==> config.mk <==
export PLATFORM = ihp-sg13g2
export DESIGN_NAME = ocp_mem_arbiter
export DESIGN_NICKNAME = d
export VERILOG_FILES = /design/src/rtl/ocp_mem_arbiter.sv
export SDC_FILE = /design/constraint.sdc
export NUM_CORES = 1
export LEC_CHECK = 0
export ABC_AREA = 1
export BUFFER_PORTS_ARGS = -buffer_cell sg13g2_buf_2
export CAP_MARGIN = 20
export CORE_ASPECT_RATIO = 1.1
export CORE_MARGIN = 24
export CORE_UTILIZATION = 33
export CTS_BUF_LIST = sg13g2_buf_2 sg13g2_buf_4 sg13g2_buf_8
export CTS_CLUSTER_DIAMETER = 150
export CTS_CLUSTER_SIZE = 8
export DETAILED_ROUTE_END_ITERATION = 10
export GPL_TIMING_DRIVEN = 0
export PLACE_DENSITY_LB_ADDON = 0.2
export RECOVER_POWER = 25
export SETUP_SLACK_MARGIN = 0.15
export SYNTH_ARGS = -nofsm -noshare
export SYNTH_HDL_FRONTEND = slang
export SYNTH_SLANG_ARGS = --single-unit
==> constraint.sdc <==
create_clock -name clk -period 1.16 [get_ports clk]
set_input_delay 0.29 -clock clk [delete_from_list [all_inputs] [get_ports clk]]
set_output_delay 0.29 -clock clk [all_outputs]
set_load 0.005 [all_outputs]
==> src/rtl/ocp_mem_arbiter.sv <==
// Two-master OCP arbiter in front of a single memory slave: round-robin grant,
// one outstanding transaction, and an ERR response if the slave never answers.
`ifndef ADDR_WIDTH
`define ADDR_WIDTH 32
`endif
`ifndef DATA_WIDTH
`define DATA_WIDTH 32
`endif
`ifndef BEN_WIDTH
`define BEN_WIDTH 4
`endif
`ifndef OCP_CMD_IDLE
`define OCP_CMD_IDLE 3'b000
`endif
`ifndef OCP_CMD_WRITE
`define OCP_CMD_WRITE 3'b001
`endif
`ifndef OCP_CMD_READ
`define OCP_CMD_READ 3'b010
`endif
`ifndef OCP_RESP_NULL
`define OCP_RESP_NULL 2'b00
`endif
`ifndef OCP_RESP_DVA
`define OCP_RESP_DVA 2'b01
`endif
`ifndef OCP_RESP_ERR
`define OCP_RESP_ERR 2'b11
`endif

module ocp_mem_arbiter #(
    parameter int TIMEOUT = 16
) (
    input  logic                    clk,
    input  logic                    rst,
    input  logic [`ADDR_WIDTH-1:0]  m0_MAddr,
    input  logic [2:0]              m0_MCmd,
    input  logic [`DATA_WIDTH-1:0]  m0_MData,
    input  logic [`BEN_WIDTH-1:0]   m0_MByteEn,
    output logic                    m0_SCmdAccept,
    output logic [`DATA_WIDTH-1:0]  m0_SData,
    output logic [1:0]              m0_SResp,
    input  logic [`ADDR_WIDTH-1:0]  m1_MAddr,
    input  logic [2:0]              m1_MCmd,
    input  logic [`DATA_WIDTH-1:0]  m1_MData,
    input  logic [`BEN_WIDTH-1:0]   m1_MByteEn,
    output logic                    m1_SCmdAccept,
    output logic [`DATA_WIDTH-1:0]  m1_SData,
    output logic [1:0]              m1_SResp,
    output logic [`ADDR_WIDTH-1:0]  s_MAddr,
    output logic [2:0]              s_MCmd,
    output logic [`DATA_WIDTH-1:0]  s_MData,
    output logic [`BEN_WIDTH-1:0]   s_MByteEn,
    input  logic                    s_SCmdAccept,
    input  logic [`DATA_WIDTH-1:0]  s_SData,
    input  logic [1:0]              s_SResp
);

    localparam int CW = $clog2(TIMEOUT + 1);
    localparam logic ST_IDLE = 1'b0;
    localparam logic ST_WAIT = 1'b1;
    localparam logic [CW-1:0] CNT_LAST = CW'(TIMEOUT - 1);

    logic          state_reg, state_next;
    logic          last_reg, last_next;
    logic          owner_reg, owner_next;
    logic [CW-1:0] cnt_reg, cnt_next;
    logic          hold_valid_reg, hold_valid_next;
    logic          hold_sel_reg, hold_sel_next;

    logic req0, req1, gnt_valid, gnt_sel, issue, resp_valid, timeout_hit;

    logic [`ADDR_WIDTH-1:0] m_addr  [2];
    logic [2:0]             m_cmd   [2];
    logic [`DATA_WIDTH-1:0] m_wdata [2];
    logic [`BEN_WIDTH-1:0]  m_ben   [2];
    logic [1:0]             m_acc;
    logic [1:0]             m_resp  [2];
    logic [`DATA_WIDTH-1:0] m_rdata [2];

    assign m_addr[0]  = m0_MAddr;
    assign m_addr[1]  = m1_MAddr;
    assign m_cmd[0]   = m0_MCmd;
    assign m_cmd[1]   = m1_MCmd;
    assign m_wdata[0] = m0_MData;
    assign m_wdata[1] = m1_MData;
    assign m_ben[0]   = m0_MByteEn;
    assign m_ben[1]   = m1_MByteEn;

    assign req0        = (m0_MCmd != `OCP_CMD_IDLE);
    assign req1        = (m1_MCmd != `OCP_CMD_IDLE);
    assign gnt_valid   = req0 | req1;
    assign resp_valid  = (s_SResp != `OCP_RESP_NULL);
    assign timeout_hit = (cnt_reg == CNT_LAST);
    assign issue       = !rst && (state_reg == ST_IDLE) && gnt_valid;

    // A stalled grant sticks to its master until accepted or withdrawn, even
    // if the other master starts requesting and round-robin would prefer it.
    always_comb begin
        gnt_sel = 1'b0;
        if (hold_valid_reg && (hold_sel_reg ? req1 : req0)) begin
            gnt_sel = hold_sel_reg;
        end else if (req0 && req1) begin
            gnt_sel = ~last_reg;
        end else begin
            gnt_sel = req1;
        end
    end

    assign s_MAddr   = issue ? m_addr[gnt_sel]  : '0;
    assign s_MCmd    = issue ? m_cmd[gnt_sel]   : `OCP_CMD_IDLE;
    assign s_MData   = issue ? m_wdata[gnt_sel] : '0;
    assign s_MByteEn = issue ? m_ben[gnt_sel]   : '0;

    genvar gi;
    generate
        for (gi = 0; gi < 2; gi++) begin : g_master
            logic owned;
            assign owned = !rst && (state_reg == ST_WAIT) && (owner_reg == 1'(gi));
            assign m_acc[gi] = issue && (gnt_sel == 1'(gi)) && s_SCmdAccept;
            // A real slave response always wins over a timeout in the same cycle.
            assign m_resp[gi] = !owned     ? `OCP_RESP_NULL :
                                resp_valid ? s_SResp :
                                timeout_hit ? `OCP_RESP_ERR : `OCP_RESP_NULL;
            assign m_rdata[gi] = (owned && resp_valid) ? s_SData : '0;
        end
    endgenerate

    assign m0_SCmdAccept = m_acc[0];
    assign m1_SCmdAccept = m_acc[1];
    assign m0_SResp      = m_resp[0];
    assign m1_SResp      = m_resp[1];
    assign m0_SData      = m_rdata[0];
    assign m1_SData      = m_rdata[1];

    always_comb begin
        state_next      = state_reg;
        last_next       = last_reg;
        owner_next      = owner_reg;
        cnt_next        = cnt_reg;
        hold_valid_next = hold_valid_reg;
        hold_sel_next   = hold_sel_reg;
        if (state_reg == ST_IDLE) begin
            if (gnt_valid) begin
                if (s_SCmdAccept) begin
                    owner_next      = gnt_sel;
                    cnt_next        = '0;
                    state_next      = ST_WAIT;
                    hold_valid_next = 1'b0;
                end else begin
                    hold_valid_next = 1'b1;
                    hold_sel_next   = gnt_sel;
                end
            end else begin
                hold_valid_next = 1'b0;
            end
        end else begin
            if (resp_valid || timeout_hit) begin
                last_next  = owner_reg;
                cnt_next   = '0;
                state_next = ST_IDLE;
            end else begin
                cnt_next = cnt_reg + CW'(1);
            end
        end
    end

    always_ff @(posedge clk) begin
        if (rst) begin
            state_reg      <= ST_IDLE;
            last_reg       <= 1'b1;
            owner_reg      <= 1'b0;
            cnt_reg        <= '0;
            hold_valid_reg <= 1'b0;
            hold_sel_reg   <= 1'b0;
        end else begin
            state_reg      <= state_next;
            last_reg       <= last_next;
            owner_reg      <= owner_next;
            cnt_reg        <= cnt_next;
            hold_valid_reg <= hold_valid_next;
            hold_sel_reg   <= hold_sel_next;
        end
    end

endmodule

==> impl_metrics.toml, run 1 <==
[clocking]
cts_buffers = 3
htreeDepth = 1
cts.path.max_buffers = 2
clock_latency_ns = 0.18
cts_hold_buffers = 0
clock_sinks = 10
cts_tree = "done"
root_buffer = "buf_4"
clk_pin_slew_worst_paths_ns = 0.04

[logic_synthesis]
synthTopCellsByArea = "nand3_1 19%, o21ai_1 16%, inv_1 15%"
synthFlopType = "dfrbpq_1"
muxShareOfSynthArea = 0
synth_seq_cells = 10
syn_area_mm2 = 0.004015
synth_most_common_cell = "inv_1"
yosysTopAreaCell = "nand3_1"
ys_top_cells_by_count = "114 x inv_1, 84 x nand3_1, 72 x nor2_1, 72 x o21ai_1, 16 x nand2_1"
synth_comb_area_leader = "simple AND/OR/NAND/NOR gates"
synth_xor_area_frac = 0
avgSynthCellArea_um2 = 9.316
ys_seq_area_frac = 0.1220
ys_types = 23
ys_warn_count = 1
synth_top_area_share = 0.1898
synth_compound_area_frac = 0.1898
synth_simple_gate_area_share = 0.3886
syn_inst = 431

[cells_and_area]
largest_reg_flops = 5
syn_to_final_growth_pct = 134.3
fin_nets = 1039
drive_gt1_frac = 0.5658
fillers = 456
antenna-diode-count = 0
final_cell_area_mm2 = 0.009408

[route]
drc_errors = 0
wl_metal4_um = 1235
first_pass_iters = 5
drt_iter0_drc = 370
wl_metal2_um = 14340
routed_via_density = 5.190
route.metal3.wl_um = 9783
drt-wirelength-per-cell_um = 29.53
vias = 4458
ant_nets = 0
wirelength_um = 25370

[power_and_ir_drop]
p_sw_frac = 0.3246
net-switching-power_uw = 614.4
internal-power_mw = 1.278
ir_drop_mv = 2.431
power_frac_seq = 0.259
p_comb_frac = 0.636
p_clk_frac = 0.106
p_leak_nw = 248.5
powerDensity_mw_per_mm2 = 201.2

[timing]
hold_violations = 0
hold_slack_ns = 0.2905
rsz0062_at_grt = "yes"
fmax_mhz = 596.5
period_share = 1.445
finClkSkew_ns = 0.003626
worst_slew_pin_slew_ns = 0.1889
relSlewSlack = 0.9246
drv_fanout = 0
slew_violations = 0
setup_violations = 142
period_minus_slack_ns = 1.676
finalSetupTns_ns = -56.81
layout_setup_ws_ns = -0.5165

[global_routing]
grt_max_degree = 9
grt_pass1_vias = 4056
grt_pass1_wl_um = 32180
grt_usage = 0.1181
grt_overflow = 0
antenna_found_initial = 0

[critical_path]
path_class = "in2out"
critPathLaunchType = "primary input"
required_ns = 0.87
crit_path_end_kind = "output pin"
arrival_ns = 1.39
path_max_fanout = 8

[floorplan]
tap_cells = 0
die_area_mm2 = 0.02507
rows = 29
core_area_mm2 = 0.01152
ioPinCount = 320
die_w_um = 153.2
start_util = 0.3484
die_h_um = 163.7

[outcome]
violations = "setup timing"
status = "finished with violations"

[place]
dp_hpwl_um = 19790
numPortBuffers = 318
postPlaceCellArea_mm2 = 0.007537
place_congestion = 0.6317

[job]
max_cap_violations = 0

[worst_hold_path]
hp-class = "in2reg"
[stage by stage]
stage | cells | setup slack [ns] | util | power (mW)
final | 859 | -0.5165 | 0.8164 | 1.893
after global routing | 859 | -0.6006 | 0.8164 | 1.984
after CTS | 838 | -0.5099 | 0.7678 | 1.774
after detailed placement | 789 | -1.199 | 0.6541 | 1.401
after global placement | 758 | -0.3222 | 0.6345 | 1.333
after floorplan | 440 | -0.08258 | - | 0.8870
[power groups by stage]
| stage | clock [mW] | sequential, mW | combinational [mW] |
|---|---|---|---|
| 6_report | 0.200 | 0.490 | 1.20 |
| 3_3_place_gp | 0 | 0.492 | 0.841 |
| 5_1_grt | 0.213 | 0.490 | 1.28 |
| 3_5_place_dp | 0 | 0.492 | 0.909 |
| 4_1_cts | 0.193 | 0.489 | 1.09 |
| 2_1_floorplan | 0 | 0.490 | 0.397 |
[final timing paths]
| check | from | endpoint | slack [ns] | depth (start not counted) |
|---|---|---|---|---|
| max | m0_MCmd[0] | s_MCmd[0] | -0.52 | 15 |
| min | rst | cnt_reg[2]$_SDFFE_PP0P_ | 0.29 | 3 |
| max reg2reg | state_reg$_SDFF_PP0_ | owner_reg$_SDFFE_PP0P_ | -0.04 | 8 |
| min reg2reg | hold_valid_reg$_SDFFE_PP0N_ | hold_valid_reg$_SDFFE_PP0N_ | 0.33 | 2 |
[what timing repair did]
item	4_1_cts	5_1_grt
cloned	0	0
setup buffers	45	21
setup endpoints to repair	147	148
hold endpoints to repair	0	0
gates resized for setup	115	51
pin swaps	22	31
[layer usage]
metal / GRT usage / part of all wire / up-vias
Metal5: 0 / 0.00043 / -
Metal4: 0.001474 / 0.049 / 4
Metal3: 0.1667 / 0.39 / 200
Metal2: 0.3245 / 0.57 / 2066
Metal1: - / - / 2188
[cells in the final DEF (no fill, tap or decap), drive strengths merged]
cell    instances
buf           451
inv           116
nand3          84
nor2           73
o21ai          72
nand2          17
a21oi          12
tiehi          10
dfrbpq         10
nand2b          7
nor3            3
nor2b           2
nor4            1
nand4           1
[final cells by class]
type / count / area, um^2 / share of cell area
Sequential cell: 10 / 499.0 / 0.05304
Multi-Input combinational cell: 272 / 2584 / 0.2746
Clock buffer: 4 / 52.62 / 0.005593
Inverter: 116 / 660.4 / 0.07020
Tie cell: 10 / 72.58 / 0.007715
Buffer: 32 / 805.6 / 0.08563
Timing Repair Buffer: 415 / 4734 / 0.5032
[logic make-up after synthesis]
group	after synthesis
AO/OA/AOI/OAI	84
other	1
buffers and inverters	148
AND/OR/NAND/NOR	188
flip-flops	10
[critical path, stage by stage]
cell and delay (ns):
buf_16 0.06, nor3_2 0.11, inv_1 0.06, nand2_2 0.04, nand2_2 0.05, buf_8 0.08, buf_16 0.07, inv_8 0.02
nand2_2 0.06, buf_16 0.09, buf_16 0.09, buf_16 0.08, buf_16 0.07, o21ai_1 0.10, buf_2 0.11
Power figures use the tool's default switching activity.
==> run 2: changes to the inputs <==
- CELL_PAD_IN_SITES_DETAIL_PLACEMENT: default -> 1
- CELL_PAD_IN_SITES_GLOBAL_PLACEMENT: default -> 1
- CORE_UTILIZATION: 33 -> 20
- GPL_TIMING_DRIVEN: 0 -> default
==> impl_metrics.toml, run 2 (synthesis gave the netlist of run 1 again) <==
[route]
drt-wirelength-per-cell_um = 29.92
wirelength_um = 25490
routed_via_density = 4.779
vias = 4072
drt_iter0_drc = 183
drc_errors = 0
first_pass_iters = 4
ant_nets = 0

[floorplan]
core_area_mm2 = 0.01937
rows = 38
die_h_um = 196.6
die_w_um = 183.1
tap_cells = 0
die_area_mm2 = 0.03600
start_util = 0.2072
ioPinCount = 320

[cells_and_area]
fin_nets = 1033
syn_to_final_growth_pct = 131.3
fillers = 1520
final_common_cell = "buf_2"
largest_reg_flops = 5
mostFrequentLayoutCells = "324 x buf_2, 111 x inv_1, 84 x nand3_1, 72 x o21ai_1, 68 x nor2_2"
drive_gt1_frac = 0.5763
final_cell_area_mm2 = 0.009286
antenna-diode-count = 0
final_util = 0.4793

[critical_path]
required_ns = 0.87
reg2regPathDepth = 9
reg2reg_setup_slack_ns = 0.16
arrival_ns = 1.20
max_stage_delay_ns = 0.12
crit_chain = "buf_16 > nor3_2 > inv_1 > nand2_2 > nand2_2 > inv_4 > nand2_2 > buf_4 > buf_4 > o21ai_1 > buf_2"
cpMaxStageDelayCell = "buf_4"
r2r_start = "state_reg$_SDFF_PP0_"
path_max_fanout = 7
endpoint = "s_MAddr[22]"
cp_common_cell = "nand2_2"
setup.worst_path.start = "m0_MCmd[1]"
critPathLaunchType = "primary input"
crit_path_end_kind = "output pin"
path_class = "in2out"
r2r_end = "cnt_reg[0]$_SDFFE_PP0P_"

[timing]
worst_slew_pin_slew_ns = 0.1494
slew_violations = 0
setup_violations = 148
period_minus_slack_ns = 1.495
layout_setup_ws_ns = -0.3347
drv_fanout = 0
rsz0062_at_grt = "yes"
fmax_mhz = 669.0
hold_violations = 0
period_share = 1.289
relSlewSlack = 0.9404
finClkSkew_ns = 0.0004549

[global_routing]
grt_pass1_wl_um = 34500
grt_pass1_vias = 4302
grt_overflow = 0
grt_max_degree = 9
antenna_found_initial = 0
grt_usage = 0.08741

[place]
place_congestion = 0.6386
numPortBuffers = 319
postPlaceCellArea_mm2 = 0.007738
dp_hpwl_um = 21450

[clocking]
htreeDepth = 1
cts_hold_buffers = 0
cts_tree = "done"
cts.path.max_buffers = 2
clk_pin_slew_worst_paths_ns = 0.02
clock_latency_ns = 0.12
root_buffer = "buf_8"
clock_sinks = 10
cts_buffers = 3

[power_and_ir_drop]
p_leak_nw = 629.3
ir_drop_mv = 4.430
powerDensity_mw_per_mm2 = 213.5

[outcome]
violations = "setup timing"
status = "finished with violations"

[worst_hold_path]
hp-class = "reg2reg"
hold_start = "cnt_reg[4]$_SDFFE_PP0P_"

[job]
max_cap_violations = 0
-- run 2: cell types whose count changed in the layout (fill, tap and decap cells not counted), sizes merged --
cell  delta
buf      -7
-- run 2: area by class of cell --
type,count,area [um^2],area share
inverters,116,662.3,0.07132
flip-flops and latches,10,497.1,0.05354
repair buffers,441,5322,0.5731
multi-input cells,272,2662,0.2866
clock buffers,3,70.76,0.007620
tie cells,10,72.58,0.007816
-- run 2: how the worst min path moves through the flow --
stage | to | slack (ns) | cells after the start
after floorplan | cnt_reg[0]$_SDFFE_PP0P_ | 0.27 | 1
after global placement | cnt_reg[0]$_SDFFE_PP0P_ | 0.28 | 1
after detailed placement | cnt_reg[0]$_SDFFE_PP0P_ | 0.28 | 1
after CTS | cnt_reg[2]$_SDFFE_PP0P_ | 0.33 | 2
after global routing | cnt_reg[2]$_SDFFE_PP0P_ | 0.33 | 2
final | cnt_reg[4]$_SDFFE_PP0P_ | 0.32 | 2
-- run 2: critical path, delay by kind of cell --
| family | cells | cell delay (ns) |
|---|---|---|
| AND/OR/NAND/NOR | 4 | 0.34 |
| buffers and inverters | 6 | 0.49 |
| AO/OA/AOI/OAI | 1 | 0.10 |
-- run 2: routing by layer --
layer | global-route usage | part of all wire | wire length (um)
Metal4 | 0 | 0.014 | 350
Metal3 | 0.1479 | 0.47 | 11890
Metal2 | 0.2076 | 0.52 | 13250
Metal5 | 0 | 0 | 0
-- run 2: where the power goes --
group          switching [mW]  internal [mW]
registers             0.00695          0.481
logic                   0.513          0.701
clock network          0.0894          0.190
total                   0.609           1.37
-- run 2: per-stage QoR --
step / hold WS, ns / cells / TNS (ns) / power [mW] / setup slack (ns)
after global routing: 0.3317 / 852 / -42.43 / 2.096 / -0.4462
after floorplan: 0.2671 / 440 / -5.820 / 0.8870 / -0.08258
after global placement: 0.2780 / 816 / -34.72 / 1.432 / -0.4307
after CTS: 0.3261 / 845 / -30.69 / 1.925 / -0.3410
after detailed placement: 0.2832 / 816 / -38.69 / 1.460 / -0.4782
final: 0.3230 / 852 / -29.94 / 1.982 / -0.3347
-- run 2: what timing repair did --
item | CTS | global route
resized for setup | 116 | 29
setup buffers | 26 | 7
setup endpoints to repair | 149 | 150
hold endpoints to repair | 0 | 0
pin swaps | 15 | 12
==> run 3: changes to the inputs <==
- CORE_MARGIN: 24 -> 25
==> impl_metrics.toml, run 3 (synthesis gave the netlist of run 1 again) <==
[outcome]
status = "finished with violations"
violations = "setup timing"

[worst_hold_path]
whs_path_depth = 2
hold_end = "cnt_reg[2]$_SDFFE_PP0P_"
hold_start = "cnt_reg[2]$_SDFFE_PP0P_"
hp-class = "reg2reg"

[critical_path]
reg2regPathDepth = 8
crit_path_end_kind = "output pin"
path_max_fanout = 6
reg2reg_setup_slack_ns = 0.10
arrival_ns = 1.21
cpMaxStageDelayCell = "nor3_2"
r2r_start = "state_reg$_SDFF_PP0_"
r2r_end = "hold_sel_reg$_SDFFE_PP0P_"
critPathLaunchType = "primary input"
max_stage_delay_ns = 0.12
crit_chain = "buf_16 > nor3_2 > inv_1 > nand2_2 > buf_1 > buf_1 > buf_8 > buf_8 > nand3_1 > o21ai_1 > buf_2"
path_class = "in2out"
required_ns = 0.87

[cells_and_area]
largest_reg_flops = 5
fin_nets = 1024
syn_to_final_growth_pct = 121.9
antenna-diode-count = 0
drive_gt1_frac = 0.5782
mostFrequentLayoutCells = "332 x buf_2, 110 x inv_1, 84 x nand3_1, 72 x o21ai_1, 71 x nor2_2"
final_cells = 844
final_common_cell = "buf_2"

[floorplan]
ioPinCount = 320
die_area_mm2 = 0.03676
rows = 38
core_area_mm2 = 0.01931
tap_cells = 0
die_w_um = 185.1
die_h_um = 198.6
start_util = 0.2080

[timing]
relSlewSlack = 0.9254
layout_setup_ws_ns = -0.3436
fmax_mhz = 665.1
rsz0062_at_grt = "yes"
period_minus_slack_ns = 1.504
period_share = 1.296
hold_violations = 0
finClkSkew_ns = 0.001437
drv_fanout = 0
worst_slew_pin_slew_ns = 0.1869
setup_violations = 141
slew_violations = 0

[global_routing]
grt_max_degree = 9
antenna_found_initial = 0
grt_overflow = 0
grt_pass1_wl_um = 34860
grt_pass1_vias = 4341
grt_usage = 0.08757

[place]
dp.cells = 809
numPortBuffers = 319
place_congestion = 0.6476
dp_hpwl_um = 22070
dp_slack_ns = -0.4065

[clocking]
root_buffer = "buf_8"
cts_tree = "done"
clock_latency_ns = 0.12
clock_sinks = 10
cts.path.max_buffers = 2
htreeDepth = 1
cts_hold_buffers = 0
clk_pin_slew_worst_paths_ns = 0.02
cts_buffers = 3

[route]
drt-wirelength-per-cell_um = 30.25
drt_iter0_drc = 216
route.top_layer_used = "Metal5"
vias = 3992
drc_errors = 0
wl_metal2_um = 12760
routed_via_density = 4.730
wl_metal4_um = 101
first_pass_iters = 4
ant_nets = 0
wirelength_um = 25530
route.metal3.wl_um = 12660

[power_and_ir_drop]
powerDensity_mw_per_mm2 = 215.5
ir_drop_mv = 4.757
p_leak_nw = 636.0

[job]
max_cap_violations = 0
==> run 3: cell types whose count changed in the layout (fill, tap and decap cells not counted), sizes merged <==
| cell | change |
|---|---|
| buf | -8 |
==> run 3: report_power, final <==
| part | internal (mW) | switching [mW] | total, mW |
|---|---|---|---|
| Sequential | 0.482 | 0.00630 | 0.488 |
| Clock | 0.207 | 0.0898 | 0.297 |
| Combinational | 0.633 | 0.501 | 1.13 |
| Total | 1.32 | 0.598 | 1.92 |
==> run 3: worst max-delay path, delay by kind of cell <==
kind | cells | cell delay [ns]
and+or+nand+nor | 3 | 0.28
buffers and inverters | 7 | 0.58
AOI/OAI and AO/OA | 1 | 0.08
==> run 3: how the worst max path moves through the flow <==
stage	from	to	slack, ns	cells after the start
floorplan	m0_MCmd[1]	s_MAddr[0]	-0.08	10
global placement	m1_MCmd[1]	s_MData[12]	-0.34	9
detailed placement	m1_MCmd[1]	s_MData[9]	-0.41	9
CTS	m0_MCmd[2]	s_MAddr[11]	-0.32	11
global route	m0_MCmd[0]	s_MAddr[0]	-0.42	11
finish	m1_MCmd[0]	s_MCmd[1]	-0.34	11
==> run 3: cell type report <==
cell class	instances	area, um^2
fill	1551	10400
timing repair buffer	432	4932
multi-input combinational	272	2667
inverter	116	660.4
sequential	10	497.1
clock buffer	4	79.83
tie	10	72.58
==> run 3: routing by layer <==
metal | track usage | up-vias
Metal1 | - | 2161
Metal2 | 0.2023 | 1798
Metal3 | 0.1526 | 31
Metal4 | 0 | 2
Metal5 | 0 | -
==> run 3: through the flow <==
stage	cell area, um^2	hold slack [ns]	util	setup TNS (ns)	total power [mW]
floorplan	4427	0.2671	-	-5.820	0.8870
global placement	7497	0.2820	0.3883	-32.68	1.382
detailed placement	7497	0.2838	0.3883	-38.23	1.410
CTS	8713	0.3224	0.4513	-28.05	1.883
global route	8909	0.3388	0.4615	-42.33	2.037
finish	8909	0.3205	0.4615	-30.35	1.919
==> run 3: what timing repair did <==
action                                  in CTS  in global routing
pin swaps                                   17                 19
resized for setup                          113                 22
endpoints found under the setup margin     147                149
hold endpoints to repair                     0                  0
setup buffers                               25                  6
